The PDK used here is ASAP7 with modified .lib files: the timing, capacitance and power values were changed, while the .lef, .gds and wire RC files are unchanged. All results below are for the modified .lib, and differ from what the original PDK gives.

File: src/rtl/dm_pkg.sv
// rtl/dm_pkg.sv - DMI op/resp enums, register addresses, dmcontrol/dmstatus layouts, FSM states
package dm_pkg;

  typedef enum logic [1:0] {
    DMI_NOP   = 2'd0,
    DMI_READ  = 2'd1,
    DMI_WRITE = 2'd2,
    DMI_RSVD  = 2'd3
  } dmi_op_e;

  typedef enum logic [1:0] {
    DMI_SUCCESS = 2'd0,
    DMI_FAILED  = 2'd2
  } dmi_resp_e;

  typedef enum logic [1:0] {
    ST_IDLE   = 2'd0,
    ST_ACCESS = 2'd1,
    ST_RESP   = 2'd2
  } dmi_state_e;

  localparam logic [6:0] ADDR_DATA0      = 7'h04;
  localparam logic [6:0] ADDR_DMCONTROL  = 7'h10;
  localparam logic [6:0] ADDR_DMSTATUS   = 7'h11;
  localparam logic [6:0] ADDR_HARTINFO   = 7'h12;
  localparam logic [6:0] ADDR_ABSTRACTCS = 7'h16;

  // dmcontrol write-side bit positions
  localparam int DMC_HALTREQ      = 31;
  localparam int DMC_RESUMEREQ    = 30;
  localparam int DMC_HARTRESET    = 29;
  localparam int DMC_ACKHAVERESET = 28;
  localparam int DMC_SETRESETHALT = 3;
  localparam int DMC_CLRRESETHALT = 2;
  localparam int DMC_NDMRESET     = 1;
  localparam int DMC_DMACTIVE     = 0;

  typedef struct packed {
    logic        haltreq;
    logic        resumereq;
    logic        hartreset;
    logic        ackhavereset;
    logic [23:0] zero;
    logic        setresethaltreq;
    logic        clrresethaltreq;
    logic        ndmreset;
    logic        dmactive;
  } dmcontrol_t;

  typedef struct packed {
    logic [11:0] zero_hi;
    logic        allhavereset;
    logic        anyhavereset;
    logic        allresumeack;
    logic        anyresumeack;
    logic [3:0]  zero_mid;
    logic        allrunning;
    logic        anyrunning;
    logic        allhalted;
    logic        anyhalted;
    logic        authenticated;
    logic [2:0]  zero_lo;
    logic [3:0]  version;
  } dmstatus_t;

endpackage

File: src/rtl/debug_module_if.sv
// rtl/debug_module_if.sv - DMI request/response channel between debug transport and DM
interface debug_module_if #(parameter int ABITS = 7);
  logic             dmi_req_valid;
  logic             dmi_req_ready;
  logic [ABITS-1:0] dmi_req_addr;
  logic [31:0]      dmi_req_data;
  logic [1:0]       dmi_req_op;
  logic             dmi_rsp_valid;
  logic             dmi_rsp_ready;
  logic [31:0]      dmi_rsp_data;
  logic [1:0]       dmi_rsp_resp;

  modport master (
    output dmi_req_valid, dmi_req_addr, dmi_req_data, dmi_req_op, dmi_rsp_ready,
    input  dmi_req_ready, dmi_rsp_valid, dmi_rsp_data, dmi_rsp_resp
  );

  modport slave (
    input  dmi_req_valid, dmi_req_addr, dmi_req_data, dmi_req_op, dmi_rsp_ready,
    output dmi_req_ready, dmi_rsp_valid, dmi_rsp_data, dmi_rsp_resp
  );
endinterface

File: src/rtl/dm_dmi_slave.sv
// rtl/dm_dmi_slave.sv - DMI request/response FSM with capture and response registers
module dm_dmi_slave
  import dm_pkg::*;
#(
  parameter int ABITS = 7
) (
  input  logic             clk,
  input  logic             rst_n,
  debug_module_if.slave    dmi,
  output logic             acc_wr,
  output logic [ABITS-1:0] acc_addr,
  output logic [31:0]      acc_wdata,
  input  logic [31:0]      rd_data
);

  dmi_state_e       state_q, state_d;
  logic [ABITS-1:0] addr_q;
  logic [31:0]      data_q;
  dmi_op_e          op_q;
  logic [31:0]      rsp_data_q;
  dmi_resp_e        rsp_resp_q;

  // State register, request capture in IDLE, response capture in ACCESS
  always_ff @(posedge clk) begin
    if (!rst_n) begin
      state_q    <= ST_IDLE;
      addr_q     <= '0;
      data_q     <= '0;
      op_q       <= DMI_NOP;
      rsp_data_q <= '0;
      rsp_resp_q <= DMI_SUCCESS;
    end else begin
      state_q <= state_d;
      if (state_q == ST_IDLE && dmi.dmi_req_valid) begin
        addr_q <= dmi.dmi_req_addr;
        data_q <= dmi.dmi_req_data;
        op_q   <= dmi_op_e'(dmi.dmi_req_op);
      end
      if (state_q == ST_ACCESS) begin
        rsp_data_q <= (op_q == DMI_READ) ? rd_data : 32'h0;
        rsp_resp_q <= (op_q == DMI_RSVD) ? DMI_FAILED : DMI_SUCCESS;
      end
    end
  end

  // Next-state and handshake outputs; ACCESS is the single register-access cycle
  always_comb begin
    state_d           = state_q;
    dmi.dmi_req_ready = 1'b0;
    dmi.dmi_rsp_valid = 1'b0;
    acc_wr            = 1'b0;
    case (state_q)
      ST_IDLE: begin
        dmi.dmi_req_ready = 1'b1;
        if (dmi.dmi_req_valid) state_d = ST_ACCESS;
      end
      ST_ACCESS: begin
        acc_wr  = (op_q == DMI_WRITE);
        state_d = ST_RESP;
      end
      ST_RESP: begin
        dmi.dmi_rsp_valid = 1'b1;
        if (dmi.dmi_rsp_ready) state_d = ST_IDLE;
      end
      default: state_d = ST_IDLE;
    endcase
  end

  assign dmi.dmi_rsp_data = rsp_data_q;
  assign dmi.dmi_rsp_resp = rsp_resp_q;
  assign acc_addr         = addr_q;
  assign acc_wdata        = data_q;

endmodule

File: src/rtl/debug_module.sv
// rtl/debug_module.sv - RISC-V debug module top (register file, run control); optional DM_HARTRESET_EN
module debug_module
  import dm_pkg::*;
#(
  parameter int         ABITS      = 7,
  parameter logic [3:0] DM_VERSION = 4'd2
) (
  input  logic          clk,
  input  logic          rst_n,
  debug_module_if.slave dmi,
  output logic          haltreq,
  output logic          resumereq,
  output logic          resethaltreq,
  output logic          ndmreset,
  output logic          hartreset,
  input  logic          hart_halted,
  input  logic          hart_resumeack,
  input  logic          hart_havereset
);

  logic             acc_wr;
  logic [ABITS-1:0] acc_addr;
  logic [31:0]      acc_wdata;
  logic [31:0]      rd_data;

  logic        dmactive_q, haltreq_q, ndmreset_q, resumereq_q;
  logic        resethalt_q, resumeack_q, havereset_q;
  logic [31:0] data0_q;
  logic        ctl_wr, data0_wr, deactivate, ndm_fall, hr_fall;
  dmcontrol_t  rd_ctl;
  dmstatus_t   rd_sts;

  dm_dmi_slave #(.ABITS(ABITS)) u_slave (
    .clk       (clk),
    .rst_n     (rst_n),
    .dmi       (dmi),
    .acc_wr    (acc_wr),
    .acc_addr  (acc_addr),
    .acc_wdata (acc_wdata),
    .rd_data   (rd_data)
  );

  assign ctl_wr     = acc_wr && (acc_addr == ABITS'(ADDR_DMCONTROL));
  assign data0_wr   = acc_wr && (acc_addr == ABITS'(ADDR_DATA0));
  assign deactivate = !dmactive_q || (ctl_wr && !acc_wdata[DMC_DMACTIVE]);
  assign ndm_fall   = ctl_wr && ndmreset_q && !acc_wdata[DMC_NDMRESET];

`ifdef DM_HARTRESET_EN
  logic hartreset_q;
  assign hr_fall = ctl_wr && hartreset_q && !acc_wdata[DMC_HARTRESET];

  // hartreset bit is a plain RW control while the DM is active
  always_ff @(posedge clk) begin
    if (!rst_n || deactivate) hartreset_q <= 1'b0;
    else if (ctl_wr)          hartreset_q <= acc_wdata[DMC_HARTRESET];
  end
  assign hartreset = hartreset_q;
`else
  assign hr_fall   = 1'b0;
  assign hartreset = 1'b0;
`endif

  // dmactive is the only state a write can change while the DM is inactive
  always_ff @(posedge clk) begin
    if (!rst_n)      dmactive_q <= 1'b0;
    else if (ctl_wr) dmactive_q <= acc_wdata[DMC_DMACTIVE];
  end

  // Register file and run-control flags, all held clear while inactive
  always_ff @(posedge clk) begin
    if (!rst_n || deactivate) begin
      data0_q     <= '0;
      haltreq_q   <= 1'b0;
      ndmreset_q  <= 1'b0;
      resumereq_q <= 1'b0;
      resumeack_q <= 1'b0;
      resethalt_q <= 1'b0;
      havereset_q <= 1'b0;
    end else begin
      if (data0_wr) data0_q <= acc_wdata;
      if (ctl_wr) begin
        haltreq_q  <= acc_wdata[DMC_HALTREQ];
        ndmreset_q <= acc_wdata[DMC_NDMRESET];
      end
      if (hart_resumeack) begin
        resumereq_q <= 1'b0;
        resumeack_q <= 1'b1;
      end
      // A resume written alongside a halt request is dropped
      if (ctl_wr && acc_wdata[DMC_RESUMEREQ] && !acc_wdata[DMC_HALTREQ]) begin
        resumereq_q <= 1'b1;
        resumeack_q <= 1'b0;
      end
      if (ctl_wr && acc_wdata[DMC_SETRESETHALT]) resethalt_q <= 1'b1;
      if (ctl_wr && acc_wdata[DMC_CLRRESETHALT]) resethalt_q <= 1'b0;
      // Set events are ordered after the acknowledge so they win on collision
      if (ctl_wr && acc_wdata[DMC_ACKHAVERESET]) havereset_q <= 1'b0;
      if (hart_havereset || ndm_fall || hr_fall) havereset_q <= 1'b1;
    end
  end

  // Read-data assembly for the addressed register
  always_comb begin
    rd_ctl           = '0;
    rd_ctl.haltreq   = haltreq_q;
    rd_ctl.hartreset = hartreset;
    rd_ctl.ndmreset  = ndmreset_q;
    rd_ctl.dmactive  = dmactive_q;

    rd_sts               = '0;
    rd_sts.version       = DM_VERSION;
    rd_sts.authenticated = 1'b1;
    rd_sts.anyhalted     = hart_halted;
    rd_sts.allhalted     = hart_halted;
    rd_sts.anyrunning    = !hart_halted;
    rd_sts.allrunning    = !hart_halted;
    rd_sts.anyresumeack  = resumeack_q;
    rd_sts.allresumeack  = resumeack_q;
    rd_sts.anyhavereset  = havereset_q;
    rd_sts.allhavereset  = havereset_q;

    rd_data = 32'h0;
    case (acc_addr)
      ABITS'(ADDR_DATA0):      rd_data = data0_q;
      ABITS'(ADDR_DMCONTROL):  rd_data = rd_ctl;
      ABITS'(ADDR_DMSTATUS):   rd_data = rd_sts;
      ABITS'(ADDR_HARTINFO):   rd_data = 32'h0;
      ABITS'(ADDR_ABSTRACTCS): rd_data = 32'h0000_0001;
      default:                 rd_data = 32'h0;
    endcase
  end

  assign haltreq      = haltreq_q;
  assign resumereq    = resumereq_q;
  assign resethaltreq = resethalt_q;
  assign ndmreset     = ndmreset_q;

endmodule

File: src/flat_wrapper.sv
// flat-port wrapper written by rule: the top's interface ports become plain ports
module debug_module_flat import dm_pkg::*;
#(
  parameter int         ABITS      = 7,
  parameter logic [3:0] DM_VERSION = 4'd2
)
  (clk, rst_n, haltreq, resumereq, resethaltreq, ndmreset, hartreset, hart_halted, hart_resumeack, hart_havereset, dmi_dmi_req_valid, dmi_dmi_req_addr, dmi_dmi_req_data, dmi_dmi_req_op, dmi_dmi_rsp_ready, dmi_dmi_req_ready, dmi_dmi_rsp_valid, dmi_dmi_rsp_data, dmi_dmi_rsp_resp);
  debug_module_if #(.ABITS(ABITS)) dmi_i ();
  input  logic clk;
  input  logic rst_n;
  output logic haltreq;
  output logic resumereq;
  output logic resethaltreq;
  output logic ndmreset;
  output logic hartreset;
  input  logic hart_halted;
  input  logic hart_resumeack;
  input  logic hart_havereset;
  input wire logic [$bits(dmi_i.dmi_req_valid)-1:0] dmi_dmi_req_valid;
  input wire logic [$bits(dmi_i.dmi_req_addr)-1:0] dmi_dmi_req_addr;
  input wire logic [$bits(dmi_i.dmi_req_data)-1:0] dmi_dmi_req_data;
  input wire logic [$bits(dmi_i.dmi_req_op)-1:0] dmi_dmi_req_op;
  input wire logic [$bits(dmi_i.dmi_rsp_ready)-1:0] dmi_dmi_rsp_ready;
  output wire logic [$bits(dmi_i.dmi_req_ready)-1:0] dmi_dmi_req_ready;
  output wire logic [$bits(dmi_i.dmi_rsp_valid)-1:0] dmi_dmi_rsp_valid;
  output wire logic [$bits(dmi_i.dmi_rsp_data)-1:0] dmi_dmi_rsp_data;
  output wire logic [$bits(dmi_i.dmi_rsp_resp)-1:0] dmi_dmi_rsp_resp;
  assign dmi_i.dmi_req_valid = dmi_dmi_req_valid;
  assign dmi_i.dmi_req_addr = dmi_dmi_req_addr;
  assign dmi_i.dmi_req_data = dmi_dmi_req_data;
  assign dmi_i.dmi_req_op = dmi_dmi_req_op;
  assign dmi_i.dmi_rsp_ready = dmi_dmi_rsp_ready;
  assign dmi_dmi_req_ready = dmi_i.dmi_req_ready;
  assign dmi_dmi_rsp_valid = dmi_i.dmi_rsp_valid;
  assign dmi_dmi_rsp_data = dmi_i.dmi_rsp_data;
  assign dmi_dmi_rsp_resp = dmi_i.dmi_rsp_resp;
  debug_module #(.ABITS(ABITS), .DM_VERSION(DM_VERSION)) u_core (.clk(clk), .rst_n(rst_n), .dmi(dmi_i), .haltreq(haltreq), .resumereq(resumereq), .resethaltreq(resethaltreq), .ndmreset(ndmreset), .hartreset(hartreset), .hart_halted(hart_halted), .hart_resumeack(hart_resumeack), .hart_havereset(hart_havereset));
endmodule
File: config.mk
export PLATFORM = asap7
export DESIGN_NAME = debug_module_flat
export DESIGN_NICKNAME = d
export VERILOG_FILES = /design/src/rtl/dm_pkg.sv /design/src/rtl/debug_module_if.sv /design/src/rtl/dm_dmi_slave.sv /design/src/rtl/debug_module.sv /design/src/flat_wrapper.sv
export SDC_FILE = /design/constraint.sdc
export NUM_CORES = 1
export LEC_CHECK = 0
export ABC_AREA = 1
export BC_NLDM_LIB_FILES = /design/modified/asap7sc7p5t_AO_RVT_FF_nldm_211120.lib /design/modified/asap7sc7p5t_INVBUF_RVT_FF_nldm_220122.lib /design/modified/asap7sc7p5t_OA_RVT_FF_nldm_211120.lib /design/modified/asap7sc7p5t_SIMPLE_RVT_FF_nldm_211120.lib /design/modified/asap7sc7p5t_SEQ_RVT_FF_nldm_220123.lib
export BUFFER_PORTS_ARGS = -buffer_cell BUFx2_ASAP7_75t_R
export CAP_MARGIN = 40
export CORE_MARGIN = 3
export CORE_UTILIZATION = 30
export CORNER = BC
export CTS_CLUSTER_SIZE = 14
export DETAILED_ROUTE_END_ITERATION = 16
export GPL_TIMING_DRIVEN = 0
export PLACE_DENSITY = 0.52
export RECOVER_POWER = 50
export SLEW_MARGIN = 20
export SYNTH_ARGS = -nofsm -noshare
export SYNTH_HDL_FRONTEND = slang
export SYNTH_SLANG_ARGS = --single-unit
File: constraint.sdc
# times in ps, capacitances in fF
create_clock -name clk -period 118 [get_ports clk]
set_clock_uncertainty 5 [all_clocks]
set_input_delay 5.9 -clock clk [delete_from_list [all_inputs] [get_ports clk]]
set_output_delay 5.9 -clock clk [all_outputs]
set_load 1 [all_outputs]
File: asap7_excerpts/config.mk
# Some lines of asap7/config.mk
# The design's config.mk overrides what is set with ?=.
export DONT_USE_CELLS          = *x1p*_ASAP7* *xp*_ASAP7*
export DONT_USE_CELLS          += SDF* ICG*
export MIN_ROUTING_LAYER       ?= M2
export MIN_CLK_ROUTING_LAYER   ?= M4
export MAX_ROUTING_LAYER       ?= M7
File: asap7_excerpts/tech.lef
# Some lines of asap7/lef/asap7_tech_1x_201209.lef
LAYER M2
  TYPE ROUTING ;
  DIRECTION HORIZONTAL ;
  WIDTH 0.018 ;
  PITCH 0.045 0.036 ;
END M2
LAYER M3
  TYPE ROUTING ;
  DIRECTION VERTICAL ;
  PITCH 0.036 ;
  WIDTH 0.018 ;
END M3
LAYER M4
  TYPE ROUTING ;
  DIRECTION HORIZONTAL ;
  PITCH 0.048 ;
  WIDTH 0.024 ;
END M4
LAYER M5
  TYPE ROUTING ;
  DIRECTION VERTICAL ;
  PITCH 0.048 ;
  WIDTH 0.024 ;
END M5
LAYER M6
  TYPE ROUTING ;
  DIRECTION HORIZONTAL ;
  PITCH 0.064 ;
  WIDTH 0.032 ;
END M6
LAYER M7
  TYPE ROUTING ;
  DIRECTION VERTICAL ;
  PITCH 0.064 ;
  WIDTH 0.032 ;
  TYPE ROUTING ;
  DIRECTION VERTICAL ;
END M7
# Some lines of asap7/lef/asap7sc7p5t_28_R_1x_220121a.lef
SITE asap7sc7p5t
  CLASS CORE ;
  SIZE 0.054 BY 0.270 ;
END asap7sc7p5t
File: asap7_excerpts/setRC.tcl
# Some lines of asap7/setRC.tcl
# kohm/um and fF/um, for estimates until the routed wires are extracted.
set_layer_rc -layer M2 -resistance 4.62311E-02 -capacitance 1.84542E-01
set_layer_rc -layer M3 -resistance 3.63251E-02 -capacitance 1.53955E-01
set_layer_rc -layer M4 -resistance 2.03083E-02 -capacitance 1.89434E-01
set_layer_rc -layer M5 -resistance 1.93005E-02 -capacitance 1.71593E-01
set_layer_rc -layer M6 -resistance 1.18619E-02 -capacitance 1.76146E-01
set_layer_rc -layer M7 -resistance 1.25311E-02 -capacitance 1.47030E-01
set_wire_rc -signal -resistance 3.23151E-02 -capacitance 1.73323E-01
set_wire_rc -clock -resistance 5.13971E-02 -capacitance 1.44549E-01
File: asap7_excerpts/modified/cells.lib
/* modified .lib (not the original values) */
/* An excerpt, not the whole library; the values are the modified ones that the flow read. It holds,
   for a selection of cell families, the type with the most instances after synthesis of the first
   run. Some cells of the worst setup path after layout of the first run are included. Some of that
   path's arcs have their delay table, with only the index points near the path's slews and loads.
   Of an arc's conditions, only those that set its delay on the path are kept. Further tables are
   examples, with their first few index points only. All files have the units and conditions of the
   first. Everything else is left out. */
/* /design/modified/asap7sc7p5t_AO_RVT_FF_nldm_211120.lib (modified) */
library (asap7sc7p5t_AO_RVT_FF_nldm_211120) {
  delay_model : table_lookup;
  capacitive_load_unit (1,ff);
  leakage_power_unit : "1pW";
  time_unit : "1ps";
  voltage_unit : "1V";
  nom_voltage : 0.77;
  lu_table_template (delay_template_7x7_x1) {
    variable_1 : input_net_transition;
    variable_2 : total_output_net_capacitance;
  }
  power_lut_template (power_template_7x7_x1) {
    variable_1 : input_transition_time;
    variable_2 : total_output_net_capacitance;
  }
  cell (AOI21x1_ASAP7_75t_R) {
    area : 0.11664;
    leakage_power () {
      value : 67.0579;
    }
    pin (Y) {
      direction : output;
      function : "(!A1 * !B) + (!A2 * !B)";
      timing () {
        related_pin : "B";
        timing_sense : negative_unate;
        timing_type : combinational;
        when : "(A1 * !A2)";
        cell_rise (delay_template_7x7_x1) {
          index_1 ("10, 20, 40");
          index_2 ("0.36, 0.72, 1.44");
          values ( \
            "4.66902, 5.24586, 6.35831", \
            "5.8678, 6.63769, 8.03573", \
            "7.50659, 8.49851, 10.3361" \
          );
        }
      }
      internal_power () {
        related_pin : "B";
        when : "(!A1 * !A2)";
        rise_power (power_template_7x7_x1) {
          index_1 ("5, 10, 20");
          index_2 ("0.36, 0.72, 1.44");
          values ( \
            "0.396256, 0.40209, 0.408153", \
            "0.389587, 0.392824, 0.398534", \
            "0.394766, 0.395924, 0.398002" \
          );
        }
      }
    }
    pin (A1) {
      direction : input;
      capacitance : 1.09102;
      rise_capacitance : 1.07649;
      fall_capacitance : 1.09102;
    }
    pin (A2) {
      direction : input;
      capacitance : 0.958998;
      rise_capacitance : 0.958179;
      fall_capacitance : 0.958998;
    }
    pin (B) {
      direction : input;
      capacitance : 1.09263;
      rise_capacitance : 1.09263;
      fall_capacitance : 1.09043;
    }
  }
}
/* /design/modified/asap7sc7p5t_INVBUF_RVT_FF_nldm_220122.lib (modified) */
library (asap7sc7p5t_INVBUF_RVT_FF_nldm_211120) {
  lu_table_template (delay_template_7x7_x1) {
    variable_1 : input_net_transition;
    variable_2 : total_output_net_capacitance;
  }
  cell (BUFx12f_ASAP7_75t_R) {
    area : 0.26244;
    pin (Y) {
      direction : output;
      function : "A";
      timing () {
        related_pin : "A";
        timing_sense : positive_unate;
        timing_type : combinational;
        cell_fall (delay_template_7x7_x1) {
          index_1 ("5, 10");
          index_2 ("5.76, 11.52, 23.04, 46.08");
          values ( \
            "7.71876, 8.81931, 10.6555, 13.9405", \
            "8.72852, 9.82989, 11.68, 14.9435" \
          );
        }
      }
    }
    pin (A) {
      direction : input;
      capacitance : 1.76919;
      rise_capacitance : 1.76919;
      fall_capacitance : 1.7659;
    }
  }
  cell (BUFx2_ASAP7_75t_R) {
    area : 0.0729;
    leakage_power () {
      value : 65.2339;
    }
    pin (Y) {
      direction : output;
      function : "A";
    }
    pin (A) {
      direction : input;
      capacitance : 0.392389;
      rise_capacitance : 0.392389;
      fall_capacitance : 0.39216;
    }
  }
  cell (INVx1_ASAP7_75t_R) {
    area : 0.04374;
    leakage_power () {
      value : 25.7668;
    }
    pin (Y) {
      direction : output;
      function : "!A";
      timing () {
        related_pin : "A";
        timing_sense : negative_unate;
        timing_type : combinational;
        cell_rise (delay_template_7x7_x1) {
          index_1 ("5, 10, 20");
          index_2 ("0.72, 1.44");
          values ( \
            "4.22141, 5.82654", \
            "5.42272, 7.19338", \
            "7.1228, 9.47477" \
          );
        }
      }
    }
    pin (A) {
      direction : input;
      capacitance : 0.485438;
      rise_capacitance : 0.485411;
      fall_capacitance : 0.485438;
    }
  }
}
/* /design/modified/asap7sc7p5t_OA_RVT_FF_nldm_211120.lib (modified) */
library (asap7sc7p5t_OA_RVT_FF_nldm_211120) {
  lu_table_template (delay_template_7x7_x1) {
    variable_1 : input_net_transition;
    variable_2 : total_output_net_capacitance;
  }
  cell (OA211x2_ASAP7_75t_R) {
    area : 0.11664;
    leakage_power () {
      value : 76.909;
    }
    pin (Y) {
      direction : output;
      function : "(A1 * B * C) + (A2 * B * C)";
    }
    pin (A1) {
      direction : input;
      capacitance : 0.541166;
      rise_capacitance : 0.536639;
      fall_capacitance : 0.541166;
    }
    pin (A2) {
      direction : input;
      capacitance : 0.570419;
      rise_capacitance : 0.570067;
      fall_capacitance : 0.570419;
    }
    pin (B) {
      direction : input;
      capacitance : 0.437017;
      rise_capacitance : 0.437017;
      fall_capacitance : 0.430291;
    }
    pin (C) {
      direction : input;
      capacitance : 0.447261;
      rise_capacitance : 0.447261;
      fall_capacitance : 0.439142;
    }
  }
  cell (OAI21x1_ASAP7_75t_R) {
    area : 0.11664;
    pin (Y) {
      direction : output;
      function : "(!A1 * !A2) + (!B)";
      timing () {
        related_pin : "A2";
        timing_sense : negative_unate;
        timing_type : combinational;
        cell_fall (delay_template_7x7_x1) {
          index_1 ("5, 10, 20");
          index_2 ("0.72, 1.44, 2.88");
          values ( \
            "3.19316, 3.96515, 5.47856", \
            "3.66074, 4.4839, 6.00532", \
            "4.35009, 5.28018, 6.95037" \
          );
        }
      }
    }
    pin (A1) {
      direction : input;
      capacitance : 1.23921;
      rise_capacitance : 1.23921;
      fall_capacitance : 1.22492;
    }
    pin (A2) {
      direction : input;
      capacitance : 1.07892;
      rise_capacitance : 1.07761;
      fall_capacitance : 1.07892;
    }
    pin (B) {
      direction : input;
      capacitance : 1.37889;
      rise_capacitance : 1.37827;
      fall_capacitance : 1.37889;
    }
  }
}
/* /design/modified/asap7sc7p5t_SIMPLE_RVT_FF_nldm_211120.lib (modified) */
library (asap7sc7p5t_SIMPLE_RVT_FF_nldm_250407) {
  lu_table_template (delay_template_7x7) {
    variable_1 : input_net_transition;
    variable_2 : total_output_net_capacitance;
  }
  power_lut_template (power_template_7x7) {
    variable_1 : input_transition_time;
    variable_2 : total_output_net_capacitance;
  }
  cell (AND2x2_ASAP7_75t_R) {
    area : 0.08748;
    cell_leakage_power : 68.5421;
    leakage_power () {
      value : 68.5421;
    }
    pin (Y) {
      direction : output;
      function : "(A * B)";
      timing () {
        related_pin : "A";
        timing_sense : positive_unate;
        timing_type : combinational;
        cell_rise (delay_template_7x7) {
          index_1 ("5, 10, 20");
          index_2 ("1.44, 2.88");
          values ( \
            "11.5812, 13.5643", \
            "12.3543, 14.3354", \
            "13.7338, 15.7255" \
          );
        }
      }
    }
    pin (A) {
      direction : input;
      capacitance : 0.497664;
      rise_capacitance : 0.497664;
      fall_capacitance : 0.487728;
    }
    pin (B) {
      direction : input;
      capacitance : 0.50777;
      rise_capacitance : 0.507002;
      fall_capacitance : 0.50777;
    }
  }
  cell (NAND2x1_ASAP7_75t_R) {
    area : 0.08748;
    cell_leakage_power : 55.4973;
    leakage_power () {
      value : 55.4973;
    }
    pin (Y) {
      direction : output;
      function : "(!A) + (!B)";
      internal_power () {
        related_pin : "B";
        rise_power (power_template_7x7) {
          index_1 ("5, 10");
          index_2 ("0.72, 1.44, 2.88");
          values ( \
            "0.455826, 0.498365, 0.537288", \
            "0.41574, 0.452647, 0.495576" \
          );
        }
      }
    }
    pin (A) {
      direction : input;
      capacitance : 1.03582;
      rise_capacitance : 1.03582;
      fall_capacitance : 1.0035;
    }
    pin (B) {
      direction : input;
      capacitance : 1.03733;
      rise_capacitance : 1.03578;
      fall_capacitance : 1.03733;
    }
  }
  cell (NAND2x2_ASAP7_75t_R) {
    area : 0.1458;
    pin (Y) {
      direction : output;
      function : "(!A) + (!B)";
      timing () {
        related_pin : "B";
        timing_sense : negative_unate;
        timing_type : combinational;
        cell_rise (delay_template_7x7) {
          index_1 ("5, 10");
          index_2 ("2.88, 5.76");
          values ( \
            "4.55894, 6.71387", \
            "5.42263, 7.58781" \
          );
        }
      }
    }
    pin (A) {
      direction : input;
      capacitance : 2.01513;
      rise_capacitance : 2.01513;
      fall_capacitance : 1.95474;
    }
    pin (B) {
      direction : input;
      capacitance : 2.13289;
      rise_capacitance : 2.12923;
      fall_capacitance : 2.13289;
    }
  }
  cell (NOR2x1_ASAP7_75t_R) {
    area : 0.08748;
    cell_leakage_power : 22.9365;
    leakage_power () {
      value : 22.9365;
    }
    pin (Y) {
      direction : output;
      function : "(!A * !B)";
    }
    pin (A) {
      direction : input;
      capacitance : 0.849763;
      rise_capacitance : 0.821145;
      fall_capacitance : 0.849763;
    }
    pin (B) {
      direction : input;
      capacitance : 0.861268;
      rise_capacitance : 0.861268;
      fall_capacitance : 0.859739;
    }
  }
  cell (NOR2x2_ASAP7_75t_R) {
    area : 0.1458;
    pin (Y) {
      direction : output;
      function : "(!A * !B)";
      timing () {
        related_pin : "B";
        timing_sense : negative_unate;
        timing_type : combinational;
        cell_fall (delay_template_7x7) {
          index_1 ("10, 20");
          index_2 ("2.88, 5.76");
          values ( \
            "6.24698, 8.64402", \
            "7.85604, 10.7078" \
          );
        }
      }
    }
    pin (A) {
      direction : input;
      capacitance : 1.64448;
      rise_capacitance : 1.59025;
      fall_capacitance : 1.64448;
    }
    pin (B) {
      direction : input;
      capacitance : 1.73673;
      rise_capacitance : 1.73673;
      fall_capacitance : 1.73344;
    }
  }
  cell (TIELOx1_ASAP7_75t_R) {
    area : 0.04374;
    cell_leakage_power : 0.828444;
    leakage_power () {
      value : 0.828444;
    }
    pin (L) {
      direction : output;
      function : "0";
    }
  }
}
/* /design/modified/asap7sc7p5t_SEQ_RVT_FF_nldm_220123.lib (modified) */
library (asap7sc7p5t_SEQ_RVT_FF_nldm_220123) {
  lu_table_template (delay_template_7x7) {
    variable_1 : input_net_transition;
    variable_2 : total_output_net_capacitance;
  }
  power_lut_template (passive_power_template_7x1) {
    variable_1 : input_transition_time;
  }
  cell (DFFHQNx1_ASAP7_75t_R) {
    area : 0.2916;
    leakage_power () {
      value : 88.9118;
    }
    pin (QN) {
      direction : output;
      function : "IQN";
    }
    pin (CLK) {
      direction : input;
      capacitance : 0.490689;
      rise_capacitance : 0.486402;
      fall_capacitance : 0.490689;
      internal_power () {
        when : "(!D * !QN)";
        fall_power (passive_power_template_7x1) {
          index_1 ("5, 10, 20");
          values ( \
            "0.737237, 0.731286, 0.72599" \
          );
        }
      }
    }
    pin (D) {
      direction : input;
      capacitance : 0.584069;
      rise_capacitance : 0.584069;
      fall_capacitance : 0.582101;
    }
    ff (IQN,IQNN) {
      clocked_on : "CLK";
      next_state : "!D";
    }
  }
  cell (DFFHQNx2_ASAP7_75t_R) {
    area : 0.30618;
    pin (QN) {
      direction : output;
      function : "IQN";
      timing () {
        related_pin : "CLK";
        timing_sense : non_unate;
        timing_type : rising_edge;
        cell_fall (delay_template_7x7) {
          index_1 ("5, 10");
          index_2 ("1.44, 2.88");
          values ( \
            "35.5184, 39.155", \
            "36.8939, 40.5282" \
          );
        }
      }
    }
    pin (CLK) {
      direction : input;
      capacitance : 0.490641;
      rise_capacitance : 0.48637;
      fall_capacitance : 0.490641;
    }
    pin (D) {
      direction : input;
      capacitance : 0.58426;
      rise_capacitance : 0.58426;
      fall_capacitance : 0.582266;
    }
    ff (IQN,IQNN) {
      clocked_on : "CLK";
      next_state : "!D";
    }
  }
}
(results with the modified .lib)
The excerpt's cells in the synthesized netlist of the first run:

Instances and area
* DFFHQNx1: number 115, total area 33.534 um^2
* INVx1: number 85, total area 3.718 um^2
* NAND2x1: number 74, total area 6.474 um^2
* NOR2x1: number 59, total area 5.161 um^2
* AOI21x1: number 49, total area 5.715 um^2
* OA211x2: number 42, total area 4.899 um^2
* BUFx2: number 28, total area 2.041 um^2
* OAI21x1: number 15, total area 1.750 um^2
* NAND2x2: number 5, total area 0.729 um^2
* NOR2x2: number 5, total area 0.729 um^2
* BUFx12f: number 1, total area 0.262 um^2
* AND2x2: number 1, total area 0.087 um^2
* TIELOx1: number 1, total area 0.044 um^2
* other types (12): number 126, total area 15.732 um^2
* total: number 606, total area 80.875 um^2

Slew, load and delay along the final worst setup path of the first run:

Loads are pin plus wire capacitance. Wire resistance can move a delay away from a plain table lookup.

* path type: register to register
* launch clock arrival: 32.9 ps

Arcs
* DFFHQNx2: timing arc CLK -> QN, edges rise -> fall, input wire delay 0.0 ps, input transition 6.5 ps, fanout 3, load 1.92 fF, cell delay 37.1 ps, arrival at the output 70.0 ps
* BUFx3: timing arc A -> Y, edges fall -> fall, input wire delay 0.2 ps, input transition 15.8 ps, fanout 1, load 2.29 fF, cell delay 10.3 ps, arrival at the output 80.6 ps
* NAND2x2: timing arc B -> Y, edges fall -> rise, input wire delay 0.2 ps, input transition 4.8 ps, fanout 4, load 4.45 fF, cell delay 5.4 ps, arrival at the output 86.2 ps
* NOR2x2: timing arc B -> Y, edges rise -> fall, input wire delay 0.6 ps, input transition 10.6 ps, fanout 2, load 4.07 fF, cell delay 7.0 ps, arrival at the output 93.7 ps
* NAND3x2: timing arc B -> Y, edges fall -> rise, input wire delay 0.9 ps, input transition 10.8 ps, fanout 2, load 1.90 fF, cell delay 6.4 ps, arrival at the output 101.0 ps
* OAI21x1: timing arc A2 -> Y, edges rise -> fall, input wire delay 0.3 ps, input transition 9.1 ps, fanout 3, load 2.26 fF, cell delay 5.2 ps, arrival at the output 106.5 ps
* BUFx6f: timing arc A -> Y, edges fall -> fall, input wire delay 0.2 ps, input transition 7.8 ps, fanout 7, load 6.44 fF, cell delay 8.8 ps, arrival at the output 115.5 ps
* BUFx12f: timing arc A -> Y, edges fall -> fall, input wire delay 0.5 ps, input transition 6.2 ps, fanout 10, load 12.47 fF, cell delay 8.1 ps, arrival at the output 124.0 ps
* AOI21x1: timing arc B -> Y, edges fall -> rise, input wire delay 2.8 ps, input transition 11.0 ps, fanout 1, load 0.71 fF, cell delay 5.4 ps, arrival at the output 132.2 ps

* arrival: 132.2 ps
* data required time: 134.7 ps
* slack: 2.4 ps

(results with the modified .lib)
==> reports/results.tsv, run 1 <==
stage	metric	value	unit
power	combinational group share of total power	18.1	%
route	number of DRC violations after detailed-routing iteration 0	44	
hold_path	worst min-delay path category	input pin to flip-flop	
power	post-layout power	4.27	mW
clock_network	number of buffers inserted during clock tree synthesis	17	
yosys	post-synthesis cell type with the largest combined area	DFFHQNx1_ASAP7_75t_R	
yosys	mapped cell area	80.9	µm²
place	Buffers on Ports	86	
final_layout	commonest cells after routing, fill and taps aside	286 x BUFx2_ASAP7_75t_R, 114 x DFFHQNx1_ASAP7_75t_R, 82 x INVx1_ASAP7_75t_R, 73 x NAND2x1_ASAP7_75t_R, 57 x NOR2x1_ASAP7_75t_R	
power	internal power of the cells	3.38	mW
final_layout	layout net count	981	
final_layout	number of antenna repair diodes	0	
clock_network	CTS clock-pin slew for the worst setup and hold paths	7	ps
floorplan	die boundary width	22.4	µm
critical_path	nature of the critical path endpoint	flip-flop	
route	number of search-and-repair iterations in the first detailed-routing pass	4	
grt	Global Route Usage Sum	4.84	%
route	via total after detailed routing	6094	
critical_path	critical-path maximum fanout	10	
yosys	combinational family with the most area after synthesis	simple AND/OR/NAND/NOR gates	
clock_network	Clock Root Buffer	BUFx4_ASAP7_75t_R	
yosys	post-synthesis adder-cell area fraction	0	%
power	part of the total power dissipated in sequential elements	37.5	%
power	Psw	886	µW
yosys	fraction of registers with async set/reset	0	%
clock_network	Clock Sink Count	115	
route	DRC violations left	0	
timing	share of the cycle needed by the critical path after routing	97.9	%
final_layout	synthesis-to-layout area growth	40.7	%
yosys	count of cell types in the netlist	25	
place	HPWL after detailed placement	1.54	mm
grt	vias in the first global route	5930	
grt	largest net degree at the start of global routing	17	
floorplan	core area	261	µm²
yosys	xor-xnor portion of the synthesized cell area	0	%
yosys	largest cells by area after synthesis	DFFHQNx1_ASAP7_75t_R 41%, NAND2x1_ASAP7_75t_R 8.0%, NAND3x1_ASAP7_75t_R 7.1%	
timing	number of setup violations in the final report	0	
floorplan	starting density of the core	31.0	%
critical_path	critical path required time	135	ps
grt	total congestion overflow after global routing	0	
yosys	Compound-Gate Fraction of Synth Area	22.4	%
power	power density of the placed cells	37500	mW/mm²
final_layout	proportion of layout cells with a drive suffix above 1	49.9	%
place	Final Wtd Congestion	0.519	
timing	slew at the pin closest to its max-slew limit	27.2	ps
timing	total count of hold-check failures in the final report	0	
timing	crit path time final	116	ps
power	share of power burned in the clock network	44.3	%
yosys	cell count after synthesis	606	
power	Leak	50.2	nW
timing	maximum achievable frequency	8.65	GHz
route	total wirelength of the detailed-routed design	2.03	mm
timing	fin. max-slew vios	0	
yosys	post-synthesis area per instance	0.133	µm²
clock_network	clock latency of the later-clocked register in the worst-skew pair	33	ps
floorplan	std cell rows	59	
power	sw frac	20.7	%
yosys	share of synthesized area occupied by flip-flops and latches	41.5	%
yosys	synthesized-area fraction occupied by and/or/nand/nor cells	25.9	%
critical_path	data arrival at the endpoint of the critical path	132	ps
critical_path	launching element type of the critical path	flip-flop	
critical_path	startpoint-to-endpoint class of the critical path	flip-flop to flip-flop	
route	number of vias per cell	5.73	
final_layout	Final Non-Filler Cells	1064	
floorplan	Total Die Area	503	µm²
yosys	flip-flop cell with the highest count after synthesis	DFFHQNx1_ASAP7_75t_R	
clock_network	H-tree depth reported by CTS	4	
yosys	synthesis-stage register bit count	115	
yosys	Yosys top cell area share	41.5	%
final_layout	most frequent standard cell in the layout excluding fill and tap cells	BUFx2_ASAP7_75t_R	
clock_network	buffer depth of the longest clock path	2	
power	VDD IR-drop max	10.6	mV
floorplan	total I/O pin count	89	
timing	relative slew slack	91.5	%
route	average wire per cell in the routed design	1.91	µm
outcome	run status	finished, final reports clean	
flow_run	max_cap viols	0	
place	dpl cells	811	
clock_network	CTS tree	built	
route	residual antenna-violating net count after detailed routing	0	
grt	global-route wire length before repair	3.09	mm
floorplan	Die H	22.4	µm
yosys	Yosys Warn Count	1	
[per-stage QoR]
step / TNS, ps / utilization (%) / hold WS [ps] / cell area, µm² / setup slack, ps
2_1_floorplan: -253 / - / -1.64 / 81.3 / -6.35
3_3_place_gp: -1062 / 34.9 / 6.18 / 91.0 / -17.9
3_5_place_dp: -1124 / 34.9 / 6.37 / 91.0 / -18.6
4_1_cts: -0.0388 / 42.1 / -10.6 / 110 / -0.0253
5_1_grt: -0.453 / 43.7 / 1.44 / 114 / -0.243
6_report: 0 / 43.7 / 1.84 / 114 / 2.43
[logic make-up after synthesis]
| family | count (synthesis) |
|---|---|
| simple gates | 191 |
| compound gates | 165 |
| buf+inv | 134 |
| flops | 115 |
| other cells | 1 |
[critical path, stage by stage, from the launching register on]
cell	delay [ps]
DFFHQNx2_ASAP7_75t_R	37
BUFx3_ASAP7_75t_R	10
NAND2x2_ASAP7_75t_R	5
NOR2x2_ASAP7_75t_R	7
NAND3x2_ASAP7_75t_R	6
OAI21x1_ASAP7_75t_R	5
BUFx6f_ASAP7_75t_R	9
BUFx12f_ASAP7_75t_R	8
AOI21x1_ASAP7_75t_R	5
[final timing paths]
path | slack, ps | from | cells past startpoint | end
setup / recovery | 2 | u_core.u_slave.state_q[1]$_SDFFE_PN0P_ | 8 | u_core.data0_q[15]$_SDFFE_PP0P_
setup reg to reg | 2 | u_core.u_slave.state_q[1]$_SDFFE_PN0P_ | 8 | u_core.data0_q[15]$_SDFFE_PP0P_
hold reg to reg | 27 | u_core.resethaltreq$_SDFFE_PP0P_ | 1 | u_core.resethaltreq$_SDFFE_PP0P_
hold / removal | 2 | dmi_dmi_req_valid | 6 | u_core.u_slave.state_q[0]$_SDFFE_PN0P_
[state kept, by name, indices dropped and copies added (netlist names)]
register / cells
u_core.data0_q: 32
u_core.dmactive_q: 1
u_core.haltreq: 1
u_core.havereset_q: 1
u_core.ndmreset: 1
u_core.resethaltreq: 1
u_core.resumeack_q: 1
u_core.resumereq: 1
u_core.u_slave.acc_addr: 7
u_core.u_slave.acc_wdata: 32
u_core.u_slave.dmi.dmi_rsp_data: 32
u_core.u_slave.dmi.dmi_rsp_resp: 1
u_core.u_slave.op_q: 2
u_core.u_slave.state_q: 2
[power groups by stage]
stage	registers, mW	clock network [mW]	logic (mW)
floorplan	1.63	0	0.389
global placement	1.63	0	0.477
detailed placement	1.63	0	0.482
CTS	1.60	1.91	0.707
global route	1.60	1.96	0.803
finish	1.60	1.89	0.774
[what timing repair did]
| item | in CTS | in global routing |
|---|---|---|
| setup buffers | 14 | 19 |
| hold endpoints to repair | 75 | 7 |
| endpoints found under the setup margin | 111 | 93 |
| gates resized for setup | 19 | 32 |
| cloned | 0 | 2 |
| hold buffers | 172 | 14 |
| pin swaps | 3 | 6 |
[Yosys cell counts, types with 3 or more instances]
master and number:
INVx1_ASAP7_75t_R 85, NOR2x2_ASAP7_75t_R 5, OAI21x1_ASAP7_75t_R 15, BUFx6f_ASAP7_75t_R 7, AOI21x1_ASAP7_75t_R 49, OA211x2_ASAP7_75t_R 42, DFFHQNx1_ASAP7_75t_R 115, NAND2x2_ASAP7_75t_R 5
NAND3x1_ASAP7_75t_R 36, AOI211x1_ASAP7_75t_R 3, BUFx3_ASAP7_75t_R 8, BUFx2_ASAP7_75t_R 28, NAND2x1_ASAP7_75t_R 74, OA21x2_ASAP7_75t_R 21, AO21x1_ASAP7_75t_R 34, NOR3x1_ASAP7_75t_R 9
NOR2x1_ASAP7_75t_R 59
[area by class of cell]
cell class | instances | area [µm²]
Fill cell | 1262 | 147
Tap cell | 118 | 3.44
Timing Repair Buffer | 307 | 23.1
Multi-Input combinational cell | 356 | 39.4
Inverter | 88 | 3.98
Clock inverter | 15 | 1.09
Clock buffer | 17 | 3.37
Tie cell | 2 | 0.0875
Sequential cell | 115 | 33.5
Buffer | 46 | 5.79
[routing by layer]
metal | routed length [µm] | vias up | global-route usage, %
M7 | 0 | - | 0
M2 | 842 | 3220 | 10.5
M4 | 137 | 78 | 1.88
M5 | 97 | 0 | 2.03
M3 | 956 | 194 | 9.25
M6 | 0 | 0 | 0
M1 | - | 2602 | -
Power figures use the tool's default switching activity.
==> run 2: changes to the inputs <==
--- a/config.mk
+++ b/config.mk
@@ -15,7 +15,8 @@
 export CTS_CLUSTER_SIZE = 14
 export DETAILED_ROUTE_END_ITERATION = 16
 export GPL_TIMING_DRIVEN = 0
-export PLACE_DENSITY = 0.52
+export HOLD_SLACK_MARGIN = 3.0
+export PLACE_DENSITY = 0.5
 export RECOVER_POWER = 50
 export SLEW_MARGIN = 20
 export SYNTH_ARGS = -nofsm -noshare
==> constraint.sdc (replaced) <==
# times in ps, capacitances in fF
create_clock -name clk -period 140 [get_ports clk]
set_clock_uncertainty 5 [all_clocks]
set_input_delay 7 -clock clk [delete_from_list [all_inputs] [get_ports clk]]
set_output_delay 7 -clock clk [all_outputs]
set_load 1 [all_outputs]
(results with the modified .lib)
==> reports/results.tsv, run 2 (synthesis gave the netlist of run 1 again) <==
stage	metric	value	unit
final_layout	commonest cells after routing, fill and taps aside	316 x BUFx2_ASAP7_75t_R, 114 x DFFHQNx1_ASAP7_75t_R, 87 x INVx1_ASAP7_75t_R, 74 x NAND2x1_ASAP7_75t_R, 59 x NOR2x1_ASAP7_75t_R	
final_layout	synthesis-to-layout area growth	36.4	%
route	number of DRC violations after detailed-routing iteration 0	81	
timing	relative slew slack	90.7	%
final_layout	Multi-input gate area	39.1	µm²
final_layout	number of antenna repair diodes	0	
place	worst-case setup slack after placement	0.520	ps
critical_path	nature of the critical path endpoint	flip-flop	
critical_path	launching element type of the critical path	flip-flop	
timing	crit path time final	136	ps
flow_run	max_cap viols	0	
critical_path	startpoint-to-endpoint class of the critical path	flip-flop to flip-flop	
route	M3 WL	886	µm
critical_path	peak per-stage delay on the critical path	41	ps
grt	largest net degree at the start of global routing	17	
route	via total after detailed routing	6089	
critical_path	number of buffers and inverters on the critical path	3	
grt	total congestion overflow after global routing	0	
floorplan	die boundary width	22.4	µm
outcome	run status	finished, final reports clean	
power	VDD IR-drop max	8.88	mV
critical_path	FF-to-FF setup slack	4	ps
route	routed wire length on M4	156	µm
critical_path	length in cells of the worst reg-to-reg path	7	
route	highest metal layer with signal wires	M5	
place	Final Wtd Congestion	0.532	
final_layout	Final Non-Filler Cells	1047	
critical_path	data arrival at the endpoint of the critical path	152	ps
final_layout	most frequent standard cell in the layout excluding fill and tap cells	BUFx2_ASAP7_75t_R	
place	Buffers on Ports	86	
power	power density of the placed cells	32200	mW/mm²
critical_path	list of cells traversed by the critical path	INVx1, NAND3x2, NOR2x2, BUFx6f, BUFx6f, AO21x1, AOI21x1	
power	Leak	45.9	nW
place	dpl cells	811	
timing	total count of hold-check failures in the final report	0	
clock_network	clock latency of the later-clocked register in the worst-skew pair	33	ps
critical_path	Crit. Startpoint	u_core.u_slave.acc_addr[2]$_SDFFE_PN0P_	
clock_network	Clock Sink Count	115	
final_layout	summed area of non-filler cells in the final layout	110	µm²
hold_path	worst min-delay path category	input pin to flip-flop	
route	total wirelength of the detailed-routed design	1.99	mm
floorplan	std cell rows	59	
clock_network	H-tree depth reported by CTS	4	
final_layout	proportion of layout cells with a drive suffix above 1	48.0	%
critical_path	gate family responsible for the most delay along the worst path	flip-flops	
power	post-layout power	3.55	mW
floorplan	starting density of the core	31.0	%
route	number of search-and-repair iterations in the first detailed-routing pass	4	
floorplan	Total Die Area	503	µm²
timing	worst path setup slack after routing	4.47	ps
critical_path	capture point of the critical path	u_core.data0_q[5]$_SDFFE_PP0P_	
route	average wire per cell in the routed design	1.90	µm
final_layout	storage element area	33.5	µm²
place	HPWL after detailed placement	1.54	mm
grt	vias in the first global route	5919	
clock_network	CTS tree	built	
timing	share of the cycle needed by the critical path after routing	96.8	%
grt	global-route wire length before repair	3.05	mm
timing	Fin Setup TNS	0	ps
clock_network	buffer depth of the longest clock path	2	
critical_path	CP Depth	7	
timing	maximum achievable frequency	7.38	GHz
critical_path	cell occurring most often along the worst timing path	BUFx6f_ASAP7_75t_R	
route	DRC violations left	0	
critical_path	worst r2r src	u_core.u_slave.acc_addr[2]$_SDFFE_PN0P_	
final_layout	layout net count	966	
clock_network	Clock Root Buffer	BUFx4_ASAP7_75t_R	
critical_path	critical-path maximum fanout	10	
floorplan	total I/O pin count	89	
grt	Global Route Usage Sum	4.77	%
floorplan	Die H	22.4	µm
route	number of vias per cell	5.82	
final_layout	number of fill cells	1302	
critical_path	CP max-delay cell	DFFHQNx1_ASAP7_75t_R	
critical_path	critical path required time	157	ps
timing	slew at the pin closest to its max-slew limit	29.6	ps
critical_path	reg2reg end	u_core.data0_q[5]$_SDFFE_PP0P_	
place	total placed instance area	90.6	µm²
route	M2 layer wirelength in the final routing	848	µm
timing	unrepaired setup endpoints after global routing	no	
timing	number of setup violations in the final report	0	
timing	fin. max-slew vios	0	
clock_network	CTS clock-pin slew for the worst setup and hold paths	7	ps
clock_network	number of buffers inserted during clock tree synthesis	17	
route	residual antenna-violating net count after detailed routing	0	
floorplan	core area	261	µm²
[run 2: changes by cell type in the layout (fill, tap and decap cells not counted), sizes merged]
cell	before	now
BUF	370	355
INV	103	100
CKINVDC	0	1
[run 2: worst reg2reg max path, stage by stage (launching register included)]
cell                  delay, ps
DFFHQNx1_ASAP7_75t_R         41
INVx1_ASAP7_75t_R            16
NAND3x2_ASAP7_75t_R          14
NOR2x2_ASAP7_75t_R           12
BUFx6f_ASAP7_75t_R           10
BUFx6f_ASAP7_75t_R           11
AO21x1_ASAP7_75t_R           11
AOI21x1_ASAP7_75t_R           5
[run 2: report_power, final]
part,leakage (nW),switching [mW],internal (mW)
sequential,11.1,0.0295,1.32
clock,2.98,0.488,1.11
combinational,31.8,0.224,0.374
total,45.9,0.742,2.81
[run 2: layout make-up]
class,instances,area share [%]
clock inverter,13,1.12
timing repair buffer,292,19.3
inverter,88,3.54
buffer,46,3.86
clock buffer,17,3.05
tie,2,0.0793
tap,118,3.12
sequential,115,30.4
multi-input combinational,356,35.5
[run 2: per-stage QoR]
| stage | util [%] | hold WS (ps) |
|---|---|---|
| global route | 42.3 | 3.24 |
| global placement | 34.8 | 7.33 |
| CTS | 41.3 | -4.49 |
| finish | 42.3 | 5.07 |
| detailed placement | 34.8 | 7.36 |
| floorplan | - | -0.546 |
[run 2: how the worst min path moves through the flow]
stage / from / end / slack [ps] / depth (start not counted)
after floorplan: hart_havereset / u_core.havereset_q$_SDFFE_PP0P_ / -0.5 / 2
after global placement: hart_havereset / u_core.havereset_q$_SDFFE_PP0P_ / 7 / 3
after detailed placement: hart_havereset / u_core.havereset_q$_SDFFE_PP0P_ / 7 / 3
after CTS: dmi_dmi_req_data[14] / u_core.u_slave.acc_wdata[14]$_SDFFE_PN0P_ / -4 / 5
after global routing: dmi_dmi_req_data[1] / u_core.u_slave.acc_wdata[1]$_SDFFE_PN0P_ / 3 / 6
final: dmi_dmi_req_data[29] / u_core.u_slave.acc_wdata[29]$_SDFFE_PN0P_ / 5 / 6
[run 2: routing by layer]
metal,vias up,global-route usage [%]
M5,0,1.87
M4,63,2.16
M6,0,0
M2,3231,10.6
M3,225,8.76
M7,-,0
M1,2570,-
[run 2: what timing repair did]
action | in CTS | in global routing
setup endpoints to repair | 0 | 27
hold buffers | 170 | 32
setup buffers | 0 | 4
gates resized for setup | 0 | 1
endpoints found under the hold margin | 83 | 29
